--- config.mk ---
export PLATFORM = asap7
export DESIGN_NAME = cpu_clock_ctrl
export DESIGN_NICKNAME = d
export VERILOG_FILES = /design/src/rtl/cpu_clock_ctrl.sv
export SDC_FILE = /design/constraint.sdc
export NUM_CORES = 1
export LEC_CHECK = 0
export BUFFER_PORTS_ARGS = -buffer_cell BUFx3_ASAP7_75t_R
export CORE_ASPECT_RATIO = 1.75
export CORE_MARGIN = 1
export CORE_UTILIZATION = 50
export CORNER = WC
export DETAILED_ROUTE_END_ITERATION = 10
export GPL_TIMING_DRIVEN = 1
export PLACE_DENSITY = 0.78
export SETUP_SLACK_MARGIN = 50.0
export SYNTH_ARGS = -nofsm -noshare
export SYNTH_HDL_FRONTEND = slang
export SYNTH_SLANG_ARGS = --single-unit
--- constraint.sdc ---
# times in ps, capacitances in fF
create_clock -name clk -period 520 [get_ports clk]
set_input_delay 78 -clock clk [delete_from_list [all_inputs] [get_ports clk]]
set_output_delay 78 -clock clk [all_outputs]
set_load 0.5 [all_outputs]
--- src/rtl/cpu_clock_ctrl.sv ---
// cpu_clock_ctrl: CPU clock-enable generator for the board top level.
// Modes: single step (debounced button), N-cycle burst, divided run and full run.
// A synchronous halt gates the enable. A wrapping counter records each issued enable.
// Ports:
//   clk       system clock
//   rst_in    asynchronous active-low reset
//   bttn_in   raw active-low step button, asynchronous to clk
//   mode      00 step, 01 burst, 10 divided run, 11 full run
//   rate_sel  divided-rate select; values past the last rate use the last rate
//   burst_len number of enables issued per burst
//   halt      synchronous enable gate
//   cpu_en    registered single-cycle CPU clock enable
//   busy      a burst is in progress
//   cycle_cnt number of cpu_en pulses issued; wraps
//   cpu_clk   phase output that toggles once per cpu_en
// Optional macro: CPU_CLK_PHASE_EN builds the cpu_clk toggle flop.
// Without it, cpu_clk is tied to 0.
module cpu_clock_ctrl #(
  parameter int DIV_WIDTH   = 18,
  parameter int RATE_STEP   = 3,
  parameter int NUM_RATES   = 4,
  parameter int DEB_WIDTH   = 16,
  parameter int BURST_WIDTH = 8,
  parameter int CNT_WIDTH   = 16,
  localparam int SW = (NUM_RATES > 1) ? $clog2(NUM_RATES) : 1
) (
  input  logic                   clk,
  input  logic                   rst_in,
  input  logic                   bttn_in,
  input  logic [1:0]             mode,
  input  logic [SW-1:0]          rate_sel,
  input  logic [BURST_WIDTH-1:0] burst_len,
  input  logic                   halt,
  output logic                   cpu_en,
  output logic                   busy,
  output logic [CNT_WIDTH-1:0]   cycle_cnt,
  output logic                   cpu_clk
);

  typedef enum logic {S_IDLE, S_RUN} state_t;

  logic [DIV_WIDTH-1:0]   r_div;
  logic [DIV_WIDTH-1:0]   w_mask;
  logic                   w_tick;
  logic                   r_sync1;
  logic                   r_sync2;
  logic                   r_deb;
  logic                   r_deb_d;
  logic [DEB_WIDTH-1:0]   r_deb_cnt;
  logic                   w_press;
  state_t                 r_state;
  logic [BURST_WIDTH-1:0] r_remain;
  logic                   r_busy;
  logic                   w_mode_burst;
  logic                   w_burst_req;
  logic                   w_req;
  logic                   r_en;
  logic [CNT_WIDTH-1:0]   r_cnt;

  // Rate mask keeps divider bits [tap:0].
  // Scanning upwards makes oversize selects settle on the last rate.
  always_comb begin
    w_mask = '1;
    for (int i = 1; i < NUM_RATES; i++) begin
      if (int'(rate_sel) >= i) begin
        w_mask = {DIV_WIDTH{1'b1}} >> (i * RATE_STEP);
      end
    end
  end

  assign w_tick = &(r_div | ~w_mask);

  always_ff @(posedge clk or negedge rst_in) begin
    if (!rst_in) begin
      r_div <= '0;
    end else begin
      r_div <= r_div + 1'b1;
    end
  end

  always_ff @(posedge clk or negedge rst_in) begin
    if (!rst_in) begin
      r_sync1   <= 1'b1;
      r_sync2   <= 1'b1;
      r_deb     <= 1'b1;
      r_deb_d   <= 1'b1;
      r_deb_cnt <= '0;
    end else begin
      r_sync1 <= bttn_in;
      r_sync2 <= r_sync1;
      r_deb_d <= r_deb;
      if (r_sync2 == r_deb) begin
        r_deb_cnt <= '0;
      end else if (&r_deb_cnt) begin
        r_deb     <= r_sync2;
        r_deb_cnt <= '0;
      end else begin
        r_deb_cnt <= r_deb_cnt + 1'b1;
      end
    end
  end

  assign w_press      = r_deb_d & ~r_deb;
  assign w_mode_burst = (mode == 2'b01);
  assign w_burst_req  = (r_state == S_RUN) & w_tick & ~halt;

  // busy stays high through the final enable.
  // It drops from IDLE one cycle later; on an abort it drops at once.
  always_ff @(posedge clk or negedge rst_in) begin
    if (!rst_in) begin
      r_state  <= S_IDLE;
      r_remain <= '0;
      r_busy   <= 1'b0;
    end else begin
      unique case (r_state)
        S_IDLE: begin
          if (w_mode_burst && w_press && (burst_len != '0)) begin
            r_state  <= S_RUN;
            r_remain <= burst_len;
            r_busy   <= 1'b1;
          end else begin
            r_busy <= 1'b0;
          end
        end
        S_RUN: begin
          if (!w_mode_burst) begin
            r_state <= S_IDLE;
            r_busy  <= 1'b0;
          end else if (w_burst_req) begin
            r_remain <= r_remain - 1'b1;
            if (r_remain == BURST_WIDTH'(1)) begin
              r_state <= S_IDLE;
            end
          end
        end
        default: begin
          r_state <= S_IDLE;
          r_busy  <= 1'b0;
        end
      endcase
    end
  end

  always_comb begin
    w_req = 1'b0;
    unique case (mode)
      2'b00:   w_req = w_press;
      2'b01:   w_req = w_burst_req;
      2'b10:   w_req = w_tick;
      default: w_req = 1'b1;
    endcase
  end

  always_ff @(posedge clk or negedge rst_in) begin
    if (!rst_in) begin
      r_en  <= 1'b0;
      r_cnt <= '0;
    end else begin
      r_en <= w_req & ~halt;
      if (r_en) begin
        r_cnt <= r_cnt + 1'b1;
      end
    end
  end

  assign cpu_en    = r_en;
  assign busy      = r_busy;
  assign cycle_cnt = r_cnt;

`ifdef CPU_CLK_PHASE_EN
  logic r_clk;

  always_ff @(posedge clk or negedge rst_in) begin
    if (!rst_in) begin
      r_clk <= 1'b0;
    end else if (r_en) begin
      r_clk <= ~r_clk;
    end
  end

  assign cpu_clk = r_clk;
`else
  assign cpu_clk = 1'b0;
`endif

endmodule

==> metrics.sh, run 1 <==
SETUP.WORST_PATH.START_CLASS='flop'
H-TREE-DEPTH=3
SYNTHDOMINANTAREACELLTYPE='DFFASRHQNx1_ASAP7_75t_R'
NUM-FILL-CELLS=482
FRACTION_OF_LAYOUT_CELLS_WITH_A_SIZE_SUFFIX_ABOVE_1_PCT=32.7
FIRST_PASS_GRT_WIRE_LENGTH_MM=1.36
HPWLAFTERDP_UM=599
GLOBALROUTETOTALUTIL_PCT=7.53
MAX_STAGE_DELAY_PS=99
MAXCAPVIOLATIONS=0
POWER.IR.VDD_WORST_mV=1.49
CRITICAL_PATH.REG2REG.ENDPOINT='cycle_cnt[15]'
CRIT_TYPE='reg -> reg'
PATH_MAX_FANOUT=4
NNETSFINAL=427
CP_TOP_FAMILY='simple AND/OR/NAND/NOR gates'
TIMING_MAX_TRANSITION_VIOLATIONS_FINAL=0
CTS_ROOT_BUF='BUFx4_ASAP7_75t_R'
SYN2LAYOUT_AREA_GROWTH_PCT=23.5
SYNTH.AREA.TOP_CELLS='DFFASRHQNx1_ASAP7_75t_R 52%, XOR2x2_ASAP7_75t_R 5.8%, OAI21x1_ASAP7_75t_R 4.4%'
NUMBER_OF_CLOCK_SINKS_SEEN_BY_CTS=65
WORSTHOLDENDPOINT='r_sync1'
FIN_CRIT_PS=461
FINAL_WIRELENGTH_UM=785
FINAL-HOLD-VIOLATION-COUNT=0
POST_SYNTH_INST_COUNT=295
STARTING_DENSITY_OF_THE_CORE_PCT=51.0
AVGVIACOUNTPERCELL=6.01
HOLD_PATH.CLASS='in -> reg'
MULTI_INPUT_AREA_UM2=20.2
ROUTED_WIRE_LENGTH_PER_INSTANCE_UM=1.54
DRT_FIRST_PASS_ITERS=4
SETUP_TOTAL_NEGATIVE_SLACK_PS=0
IO_PINS=35
GLOBALROUTEOVERFLOWTOTAL=0
SYNTHDOMINANTCELLAREASHARE_PCT=52.2
ANTENNA_VIOLATING_NETS_POST_ROUTE=0
TIMING.REG2REG.SETUP_SLACK_PS=59
YS_FF_LATCH=65
SEQCELLAREA_UM2=24.6
POST_SYNTH_XOR_AREA_FRACTION_PCT=9.55
CTS_TREE='done'
GRT_PASS1_VIAS=2990
SYNTH.YOSYS.SEQ_AREA_SHARE_PCT=52.2
PATH_COMMON_CELL='OR4x1_ASAP7_75t_R'
GPL.FINAL_WEIGHTED_CONGESTION=0.563
DRT_ITER0_MARKERS=104
SYNTH-WARNING-COUNT=1
SYNTH_COMB_AREA_LEADER='simple AND/OR/NAND/NOR gates'
PLACEMENTROWS=47
HOLD-WORST-SLACK_PS=10.9
IO_BUFFER_COUNT=33
POST_SYNTH.CELL_AREA_AVG_UM2=0.160
DR_TOTAL_VIAS=3064
DIE_W_UM=9.34
REGTOREGSTARTPOINT='cycle_cnt[3]'
POWER-PER-CELL-AREA_nW_PER_UM2=3630
TOTAL_DIE_AREA_UM2=139
HOLD_START='bttn_in'
SYNTH.CELL_AREA_UM2=47.2
WORST_SLEW_PIN_SLEW_PS=188
CLOCK_TREE.BUFFER_DEPTH=2
CORE_REGION_AREA_UM2=92.5
REG2REG_DEPTH=5
MAX_FREQ_MHz=2170
TIMING.CRITICAL_PATH.BUF_INV=0
NUM_ANTENNA_CELLS=0
CLOCK_SKEW_PS=5.79
MAXIMUM_NUMBER_OF_PINS_ON_ONE_NET_BEFORE_GLOBAL_ROUTE_REPAIR=42
WORSTPATHARRIVAL_PS=521
SHARE_OF_THE_CLOCK_PERIOD_USED_BY_THE_WORST_PATH_AFTER_LAYOUT_PCT=88.7
OUTCOME='finished clean'
CRITPATHCAPTURETYPE='flop'
TOTAL_LEAKAGE_POWER_uW=0.606
WORSTPATHREQUIRED_PS=580
DRC=0
SYNTH.DISTINCT_CELLS=30
SYNTH_COMPOUND_AREA_SHARE_PCT=12.6
TIMING.HOLD.WORST_PATH_DEPTH=2
FINALSETUPVIOLATIONS=0
CLKLATENCYLATEPIN_PS=90
RSZ_0062_RAISED_AFTER_GLOBAL_ROUTING='no'
SYNTHADDERAREAFRAC_PCT=0
MOST-COMMON-LAYOUT-CELLS='65 x DFFASRHQNx1_ASAP7_75t_R, 65 x TIEHIx1_ASAP7_75t_R, 40 x INVx1_ASAP7_75t_R, 34 x BUFx3_ASAP7_75t_R'
CLK_PIN_SLEW_WORST_PATHS_PS=33
DIE_HEIGHT_UM=14.9
CRIT_CHAIN='OR5x1 > OR4x1 > OR4x1 > OR3x1 > XNOR2x1'
CTS-BUFFERS-INSERTED=9
POST_SYNTH_AND_OR_NAND_NOR_AREA_FRACTION_PCT=20.6
CRITICAL_PATH.SLOWEST_CELL='DFFASRHQNx1_ASAP7_75t_R'
MAX-SLEW-MARGIN-REL_PCT=41.2
-- stage by stage --
step / power, uW / cell area, um^2 / utilization (%) / cells / setup WS (ps)
after floorplan: 101 / 50.0 / - / 359 / 27.8
after global routing: 220 / 58.3 / 63.0 / 510 / 51.4
after CTS: 212 / 58.0 / 62.7 / 507 / 51.9
final: 212 / 58.3 / 63.0 / 510 / 58.8
after global placement: 115 / 55.6 / 60.1 / 486 / 50.8
after detailed placement: 115 / 55.6 / 60.1 / 486 / 45.0
-- flip-flops by register name, summed over array words and instances, names as in the netlist --
| signal | flops |
|---|---|
| r_sync2 | 1 |
| r_sync1 | 1 |
| cycle_cnt | 16 |
| r_state | 1 |
| r_div | 18 |
| r_deb_cnt | 16 |
| r_deb | 1 |
| busy | 1 |
| r_deb_d | 1 |
| r_remain | 8 |
| cpu_en | 1 |
-- Yosys cell counts --
master,n
OA222x2_ASAP7_75t_R,4
AOI22x1_ASAP7_75t_R,1
AND3x1_ASAP7_75t_R,18
OR2x2_ASAP7_75t_R,12
AO221x1_ASAP7_75t_R,3
AND4x1_ASAP7_75t_R,2
TIELOx1_ASAP7_75t_R,1
OR4x1_ASAP7_75t_R,10
OA22x2_ASAP7_75t_R,1
INVx1_ASAP7_75t_R,40
XNOR2x2_ASAP7_75t_R,10
BUFx3_ASAP7_75t_R,1
TIEHIx1_ASAP7_75t_R,1
OA211x2_ASAP7_75t_R,3
AO211x2_ASAP7_75t_R,2
NOR2x1_ASAP7_75t_R,3
XOR2x2_ASAP7_75t_R,17
OAI21x1_ASAP7_75t_R,18
AND2x2_ASAP7_75t_R,17
BUFx2_ASAP7_75t_R,6
OA21x2_ASAP7_75t_R,5
AO21x1_ASAP7_75t_R,7
NAND2x1_ASAP7_75t_R,17
OR3x1_ASAP7_75t_R,17
XNOR2x1_ASAP7_75t_R,1
OR5x1_ASAP7_75t_R,6
AND5x1_ASAP7_75t_R,4
AO32x1_ASAP7_75t_R,1
DFFASRHQNx1_ASAP7_75t_R,65
AOI211x1_ASAP7_75t_R,2
-- cells by family (layout without fill, tap and decap cells) --
family | Yosys count | in the layout
and+or+nand+nor | 106 | 106
AOI/OAI and AO/OA | 47 | 47
DFF | 65 | 65
other | 2 | 66
buffers and inverters | 47 | 104
xor gates and xnor gates | 28 | 28
-- cell type report --
cell class / count / area share (%)
Multi-Input combinational cell: 181 / 34.7
Inverter: 40 / 3.00
Tap cell: 94 / 4.70
Sequential cell: 65 / 42.3
Clock buffer: 14 / 3.28
Clock inverter: 2 / 0.275
Tie cell: 66 / 4.95
Timing Repair Buffer: 48 / 6.86
-- worst reg2reg max path, delay by kind of cell (launching register included) --
kind	cells	stage delay, ps
AND/OR/NAND/NOR	4	312
XOR/XNOR	1	20
flip-flops	1	99
-- timing repair --
action                                 in CTS  in global routing
pin swaps                                   1                  0
setup buffers                               4                  3
hold buffers                                1                  0
endpoints found under the hold margin       1                  0
gates resized for setup                     0                  1
setup endpoints to repair                   3                  8
-- worst max-delay path by stage --
stage	to	start	slack, ps	cells after the start
final	cycle_cnt[15]	cycle_cnt[3]	59	5
after global routing	cycle_cnt[15]	cycle_cnt[3]	51	5
after CTS	r_remain[5]	r_div[8]	52	5
after detailed placement	cycle_cnt[15]	cycle_cnt[0]	45	5
after global placement	r_deb_cnt[14]	r_deb_cnt[2]	51	5
after floorplan	r_deb_cnt[14]	r_deb_cnt[1]	28	6
-- routing by layer --
layer / wire (um) / part of all wire, % / global-route usage [%] / vias to the layer above
M7: 0 / 0 / 0 / -
M6: 0 / 0 / 0 / 0
M5: 34 / 4.3 / 3.68 / 0
M4: 55 / 7.0 / 2.03 / 35
M3: 437 / 56 / 16.2 / 155
M2: 258 / 33 / 14.8 / 1706
M1: - / - / - / 1168
-- power by group --
group | total (uW) | switching [uW] | internal, uW
logic | 33.3 | 15.2 | 17.6
registers | 82.3 | 3.78 | 78.4
clock network | 96.1 | 40.3 | 55.8
total | 212 | 59.3 | 152
(Power assumes the default switching activity.)
==> run 2: changes to the inputs <==
CORE_ASPECT_RATIO = not set   (was 1.75)
==> metrics.sh, run 2 (synthesized netlist as in run 1, its figures left out) <==
CLOCK_SKEW_PS=10.9  # was 5.79 ps
M4ROUTEDLENGTH_UM=71  # was 55 um
OUTCOME='finished clean'  # unchanged
DRT_ITER0_MARKERS=92  # was 104
ROUTE.LAYER.M2.WL_UM=277  # was 258 um
GLOBALROUTEOVERFLOWTOTAL=0  # unchanged
DRT_FIRST_PASS_ITERS=4  # unchanged
FINAL_WIRELENGTH_UM=753  # was 785 um
CRIT_TYPE='reg -> reg'  # unchanged
NUMBER_OF_CLOCK_SINKS_SEEN_BY_CTS=65  # unchanged
WORSTPATHREQUIRED_PS=589  # was 580 ps
ROUTED_WIRE_LENGTH_PER_INSTANCE_UM=1.53  # was 1.54 um
DRC=0  # unchanged
POWER.IR.VDD_WORST_mV=1.53  # was 1.49 mV
FIRST_PASS_GRT_WIRE_LENGTH_MM=1.24  # was 1.36 mm
TIMING_MAX_TRANSITION_VIOLATIONS_FINAL=0  # unchanged
PATH_MAX_FANOUT=6  # was 4
GLOBALROUTETOTALUTIL_PCT=6.89  # was 7.53%
IO_PINS=35  # unchanged
MAX_FREQ_MHz=2170  # about the same
TIMING.CRITICAL_PATH.BUF_INV=0  # unchanged
CRITPATHCAPTURETYPE='flop'  # unchanged
FINALSETUPVIOLATIONS=0  # unchanged
CLK_PIN_SLEW_WORST_PATHS_PS=55  # was 33 ps
SHARE_OF_THE_CLOCK_PERIOD_USED_BY_THE_WORST_PATH_AFTER_LAYOUT_PCT=88.8  # was 88.7%
PATH_COMMON_CELL='OR5x1_ASAP7_75t_R'  # was OR4x1_ASAP7_75t_R
SYN2LAYOUT_AREA_GROWTH_PCT=21.4  # was 23.5%
FINISH.CELL_COUNT_WITHOUT_FILLERS=491  # was 510
STARTING_DENSITY_OF_THE_CORE_PCT=51.7  # was 51.0%
MAXIMUM_NUMBER_OF_PINS_ON_ONE_NET_BEFORE_GLOBAL_ROUTE_REPAIR=49  # was 42
CLOCK_TREE.BUFFER_DEPTH=2  # unchanged
CRITICAL_PATH.SLOWEST_CELL='DFFASRHQNx1_ASAP7_75t_R'  # unchanged
FRACTION_OF_LAYOUT_CELLS_WITH_A_SIZE_SUFFIX_ABOVE_1_PCT=33.5  # was 32.7%
GRT_PASS1_VIAS=2818  # was 2,990
TOTAL_LEAKAGE_POWER_uW=0.597  # was 0.606 uW
CLKLATENCYLATEPIN_PS=97  # was 90 ps
AVGVIACOUNTPERCELL=6.24  # was 6.01
FIN_CRIT_PS=462  # was 461 ps
PLACEDCELLCOUNT=463  # was 486
CTS-BUFFERS-INSERTED=9  # unchanged
DR_TOTAL_VIAS=3066  # was 3,064
MOST-COMMON-LAYOUT-CELLS='65 x DFFASRHQNx1_ASAP7_75t_R, 65 x TIEHIx1_ASAP7_75t_R, 40 x INVx1_ASAP7_75t_R, 34 x BUFx3_ASAP7_75t_R, 29 x BUFx2_ASAP7_75t_R'  # was 65 x DFFASRHQNx1_ASAP7_75t_R, 65 x TIEHIx1_ASAP7_75t_R, 40 x INVx1_ASAP7_75t_R, 34 x BUFx3_ASAP7_75t_R
CTS_TREE='done'  # unchanged
CP_TOP_FAMILY='simple AND/OR/NAND/NOR gates'  # unchanged
DIE_W_UM=11.7  # was 9.34 um
RSZ_0062_RAISED_AFTER_GLOBAL_ROUTING='no'  # unchanged
CRIT_CHAIN='OR5x1 > OR5x1 > OR3x1 > XOR2x2 > AND2x2'  # was OR5x1 > OR4x1 > OR4x1 > OR3x1 > XNOR2x1
ROUTED-WL-M3_UM=379  # was 437 um
POWER-PER-CELL-AREA_nW_PER_UM2=3260  # was 3630 nW/um^2
CORE_REGION_AREA_UM2=91.3  # was 92.5 um^2
TOTAL_DIE_AREA_UM2=137  # was 139 um^2
IO_BUFFER_COUNT=33  # unchanged
HOLD_PATH.CLASS='in -> async'  # was in -> reg
SETUP_TOTAL_NEGATIVE_SLACK_PS=0  # unchanged
MAX-SLEW-MARGIN-REL_PCT=28.4  # was 41.2%
WORST_SLEW_PIN_SLEW_PS=229  # was 188 ps
WORSTPATHARRIVAL_PS=531  # was 521 ps
SETUP.WORST_PATH.START_CLASS='flop'  # unchanged
NUM_ANTENNA_CELLS=0  # unchanged
MAX_STAGE_DELAY_PS=103  # was 99 ps
NNETSFINAL=432  # was 427
CTS_ROOT_BUF='BUFx2_ASAP7_75t_R'  # was BUFx4_ASAP7_75t_R
HPWLAFTERDP_UM=552  # was 599 um
DIE_HEIGHT_UM=11.7  # was 14.9 um
H-TREE-DEPTH=3  # unchanged
ANTENNA_VIOLATING_NETS_POST_ROUTE=0  # unchanged
LARGEST_REGISTER_FF_COUNT=18  # unchanged
GPL.FINAL_WEIGHTED_CONGESTION=0.544  # was 0.563
PLACEMENTROWS=35  # was 47
MAXCAPVIOLATIONS=0  # unchanged
FINAL-HOLD-VIOLATION-COUNT=0  # unchanged
LARGEST-REGISTER='r_div'  # unchanged
==> run 2: cell types whose count changed in the layout (fill, tap and decap cells not counted) <==
cell                before  now
BUFx2_ASAP7_75t_R       14   29
BUFx4_ASAP7_75t_R        9    0
INVx5_ASAP7_75t_R        0    3
BUFx8_ASAP7_75t_R        1    0
BUFx10_ASAP7_75t_R       4    1
==> run 2: power by group <==
part	switching, uW	total, uW	internal, uW
combinational	15.5	34.2	18.3
clock	44.7	70.6	26.0
sequential	3.71	81.8	78.0
total	63.9	187	122
==> run 2: layout make-up <==
cell class / count / area [um^2]
Multi-Input combinational cell: 181 / 20.2
Tie cell: 66 / 2.89
Inverter: 40 / 1.75
Fill cell: 475 / 34.1
Clock inverter: 5 / 0.467
Tap cell: 70 / 2.04
Timing Repair Buffer: 53 / 4.36
Sequential cell: 65 / 24.6
Clock buffer: 11 / 0.933
==> run 2: worst register-to-register path, stage by stage, from the launching register on <==
cell and delay, ps:
DFFASRHQNx1_ASAP7_75t_R 103, OR5x1_ASAP7_75t_R 80, OR5x1_ASAP7_75t_R 93, OR3x1_ASAP7_75t_R 75, XOR2x2_ASAP7_75t_R 58, AND2x2_ASAP7_75t_R 28
==> run 2: path summary, 6_finish.rpt <==
check	slack, ps	from	cells past startpoint	to
setup / recovery	58	r_deb_cnt[0]	5	r_deb_cnt[14]
hold / removal	5	rst_in	1	r_remain[7]
setup reg to reg	58	r_deb_cnt[0]	5	r_deb_cnt[14]
hold reg to reg	67	r_sync1	1	r_sync2
max in group asynchronous	347	rst_in	2	r_div[7]
min in group clk	25	bttn_in	3	r_sync1
==> run 2: per-stage QoR <==
stage	total power, uW	setup WS, ps	utilization [%]	hold slack (ps)	area [um^2]
2_1_floorplan	101	27.8	-	35.2	50.0
3_3_place_gp	116	51.0	60.2	68.9	55.0
3_5_place_dp	116	47.2	60.2	68.9	55.0
4_1_cts	186	46.6	62.1	9.47	56.7
5_1_grt	194	50.1	62.7	11.2	57.3
6_report	187	58.2	62.7	5.06	57.3
==> run 2: per-layer routing <==
| layer | GRT usage, % | share of wire [%] | vias up |
|---|---|---|---|
| M4 | 2.03 | 9.4 | 28 |
| M5 | 2.68 | 3.2 | 0 |
| M1 | - | - | 1180 |
| M6 | 0 | 0 | 0 |
| M7 | 0 | 0 | - |
| M3 | 13.7 | 50 | 158 |
| M2 | 15.5 | 37 | 1700 |
==> run 2: timing repair <==
item,in CTS,in global routing
pin swaps,1,4
setup endpoints to repair,3,9
gates resized for setup,0,1
setup buffers,3,7
hold endpoints to repair,1,0
hold buffers,2,0
==> run 3: changes to the inputs <==
BUFFER_PORTS_ARGS = -buffer_cell BUFx2_ASAP7_75t_R   (was -buffer_cell BUFx3_ASAP7_75t_R)
REMOVE_ABC_BUFFERS = 1   (was not set)
==> metrics.sh, run 3 (synthesized netlist as in run 1, its figures left out) <==
OUTCOME='finished clean'  # unchanged
CORE_REGION_AREA_UM2=91.3  # unchanged
GPL.FINAL_WEIGHTED_CONGESTION=0.535  # was 0.544
FIN_CRIT_PS=462  # about the same
FINAL-HOLD-VIOLATION-COUNT=0  # unchanged
MAX-SLEW-MARGIN-REL_PCT=44.9  # was 28.4%
SETUP.WORST_PATH.START_CLASS='flop'  # unchanged
SHARE_OF_THE_CLOCK_PERIOD_USED_BY_THE_WORST_PATH_AFTER_LAYOUT_PCT=88.9  # was 88.8%
DRT_FIRST_PASS_ITERS=4  # unchanged
PATH_MAX_FANOUT=4  # was 6
ANTENNA_VIOLATING_NETS_POST_ROUTE=0  # unchanged
MOST-COMMON-LAYOUT-CELLS='66 x BUFx2_ASAP7_75t_R, 65 x DFFASRHQNx1_ASAP7_75t_R, 65 x TIEHIx1_ASAP7_75t_R, 40 x INVx1_ASAP7_75t_R'  # was 65 x DFFASRHQNx1_ASAP7_75t_R, 65 x TIEHIx1_ASAP7_75t_R, 40 x INVx1_ASAP7_75t_R, 34 x BUFx3_ASAP7_75t_R, 29 x BUFx2_ASAP7_75t_R
IO_BUFFER_COUNT=33  # unchanged
CTS_ROOT_BUF='BUFx2_ASAP7_75t_R'  # unchanged
POSTLAYOUTCOREUTIL_PCT=62.8  # was 62.7%
TIMING.REG2REG.SETUP_SLACK_PS=58  # about the same
MULTI_INPUT_AREA_UM2=20.2  # unchanged
CLKLATENCYLATEPIN_PS=95  # was 97 ps
GLOBALROUTEOVERFLOWTOTAL=0  # unchanged
CRITPATHCAPTURETYPE='flop'  # unchanged
TOTAL_DIE_AREA_UM2=137  # unchanged
CLOCK_TREE.BUFFER_DEPTH=2  # unchanged
FINAL_WIRELENGTH_UM=766  # was 753 um
RSZ_0062_RAISED_AFTER_GLOBAL_ROUTING='no'  # unchanged
HPWLAFTERDP_UM=559  # was 552 um
CLK_PIN_SLEW_WORST_PATHS_PS=53  # was 55 ps
DIE_HEIGHT_UM=11.7  # unchanged
SEQCELLAREA_UM2=24.6  # unchanged
WORST_SLEW_PIN_SLEW_PS=176  # was 229 ps
NUMBER_OF_CLOCK_SINKS_SEEN_BY_CTS=65  # unchanged
CTS_TREE='done'  # unchanged
SYN2LAYOUT_AREA_GROWTH_PCT=21.5  # was 21.4%
AVGVIACOUNTPERCELL=6.25  # was 6.24
DRC=0  # unchanged
FRACTION_OF_LAYOUT_CELLS_WITH_A_SIZE_SUFFIX_ABOVE_1_PCT=34.3  # was 33.5%
NNETSFINAL=437  # was 432
FIN_AREA_UM2=57.3  # about the same
MOSTFREQUENTLAYOUTCELL='BUFx2_ASAP7_75t_R'
PLACEMENTROWS=35  # unchanged
CTS-BUFFERS-INSERTED=9  # unchanged
DR_TOTAL_VIAS=3102  # was 3,066
WORSTPATHREQUIRED_PS=586  # was 589 ps
CLOCK_SKEW_PS=9.90  # was 10.9 ps
NUM-FILL-CELLS=472  # was 475
LARGEST_REGISTER_FF_COUNT=18  # unchanged
WORSTPATHARRIVAL_PS=529  # was 531 ps
LARGEST-REGISTER='r_div'  # unchanged
FIRST_PASS_GRT_WIRE_LENGTH_MM=1.27  # was 1.24 mm
MAX_FREQ_MHz=2160  # was 2170 MHz
TOTAL_LEAKAGE_POWER_uW=0.585  # was 0.597 uW
GRT_PASS1_VIAS=2899  # was 2,818
H-TREE-DEPTH=3  # unchanged
POWER-PER-CELL-AREA_nW_PER_UM2=3330  # was 3260 nW/um^2
REG2REG_DEPTH=5  # unchanged
STARTING_DENSITY_OF_THE_CORE_PCT=51.7  # unchanged
ROUTED_WIRE_LENGTH_PER_INSTANCE_UM=1.54  # was 1.53 um
DRT_ITER0_MARKERS=56  # was 92
SETUP_TOTAL_NEGATIVE_SLACK_PS=0  # unchanged
MAXIMUM_NUMBER_OF_PINS_ON_ONE_NET_BEFORE_GLOBAL_ROUTE_REPAIR=39  # was 49
MAXCAPVIOLATIONS=0  # unchanged
DIE_W_UM=11.7  # unchanged
NUM_ANTENNA_CELLS=0  # unchanged
HOLD_PATH.CLASS='in -> async'  # unchanged
DETAILED_PLACE.AREA_UM2=54.5  # was 55.0 um^2
CRIT_TYPE='reg -> reg'  # unchanged
POWER.IR.VDD_WORST_mV=1.17  # was 1.53 mV
IO_PINS=35  # unchanged
GLOBALROUTETOTALUTIL_PCT=7.05  # was 6.89%
FINALSETUPVIOLATIONS=0  # unchanged
TIMING_MAX_TRANSITION_VIOLATIONS_FINAL=0  # unchanged
## run 3: cell count changes in the layout (fill, tap and decap cells not counted)
| cell | change |
|---|---|
| INVx3_ASAP7_75t_R | +1 |
| INVx5_ASAP7_75t_R | -3 |
| BUFx3_ASAP7_75t_R | -32 |
| BUFx2_ASAP7_75t_R | +37 |
| BUFx10_ASAP7_75t_R | +2 |
## run 3: per-layer routing
layer  up-vias  global-route usage, %  wire [um]
M1        1188                      -          -
M2        1707                   15.9        275
M3         175                   14.3        394
M4          32                   1.68         70
M5           0                   2.71         26
M6           0                      0          0
M7           -                      0          0
## run 3: final cells by class
type                    instances  area share (%)
clock inverters                 3           0.407
multi-input cells             181            35.2
inverters                      40            3.05
tie cells                      66            5.03
well taps                      70            3.56
flip-flops and latches         65            43.0
repair buffers                 58            7.42
clock buffers                  13            2.34
## run 3: stage by stage
step	worst slack (ps)	hold WS, ps	cells	power, uW
after floorplan	17.0	35.2	352	101
after global placement	53.1	68.3	463	113
after detailed placement	43.4	67.9	463	113
after CTS	50.0	1.70	486	191
after global routing	48.8	19.0	496	198
final	57.5	20.4	496	191
## run 3: final timing paths
path,startpoint,endpoint
min in group clk,bttn_in,r_sync1
hold reg to reg,r_sync1,r_sync2
hold / removal,rst_in,r_div[13]
max in group asynchronous,rst_in,r_deb_cnt[13]
setup / recovery,cycle_cnt[3],cycle_cnt[15]
setup reg to reg,cycle_cnt[3],cycle_cnt[15]
## run 3: repair_timing
item	in CTS	in global routing
setup endpoints to repair	5	13
hold buffers	2	1
setup buffers	5	9
resized for setup	0	1
pin swaps	0	6
endpoints found under the hold margin	7	1
## run 3: where the power goes
part	internal (uW)	switching (uW)	leakage (uW)	total [uW]
Combinational	16.2	15.5	0.431	32.2
Clock	36.0	41.3	0.0257	77.3
Sequential	78.0	3.63	0.128	81.8
## run 3: critical path, cell delays in order (launching register included)
cell and delay (ps):
DFFASRHQNx1_ASAP7_75t_R 107, OR5x1_ASAP7_75t_R 91, OR4x1_ASAP7_75t_R 79, OR4x1_ASAP7_75t_R 76, OR3x1_ASAP7_75t_R 60, XNOR2x1_ASAP7_75t_R 20
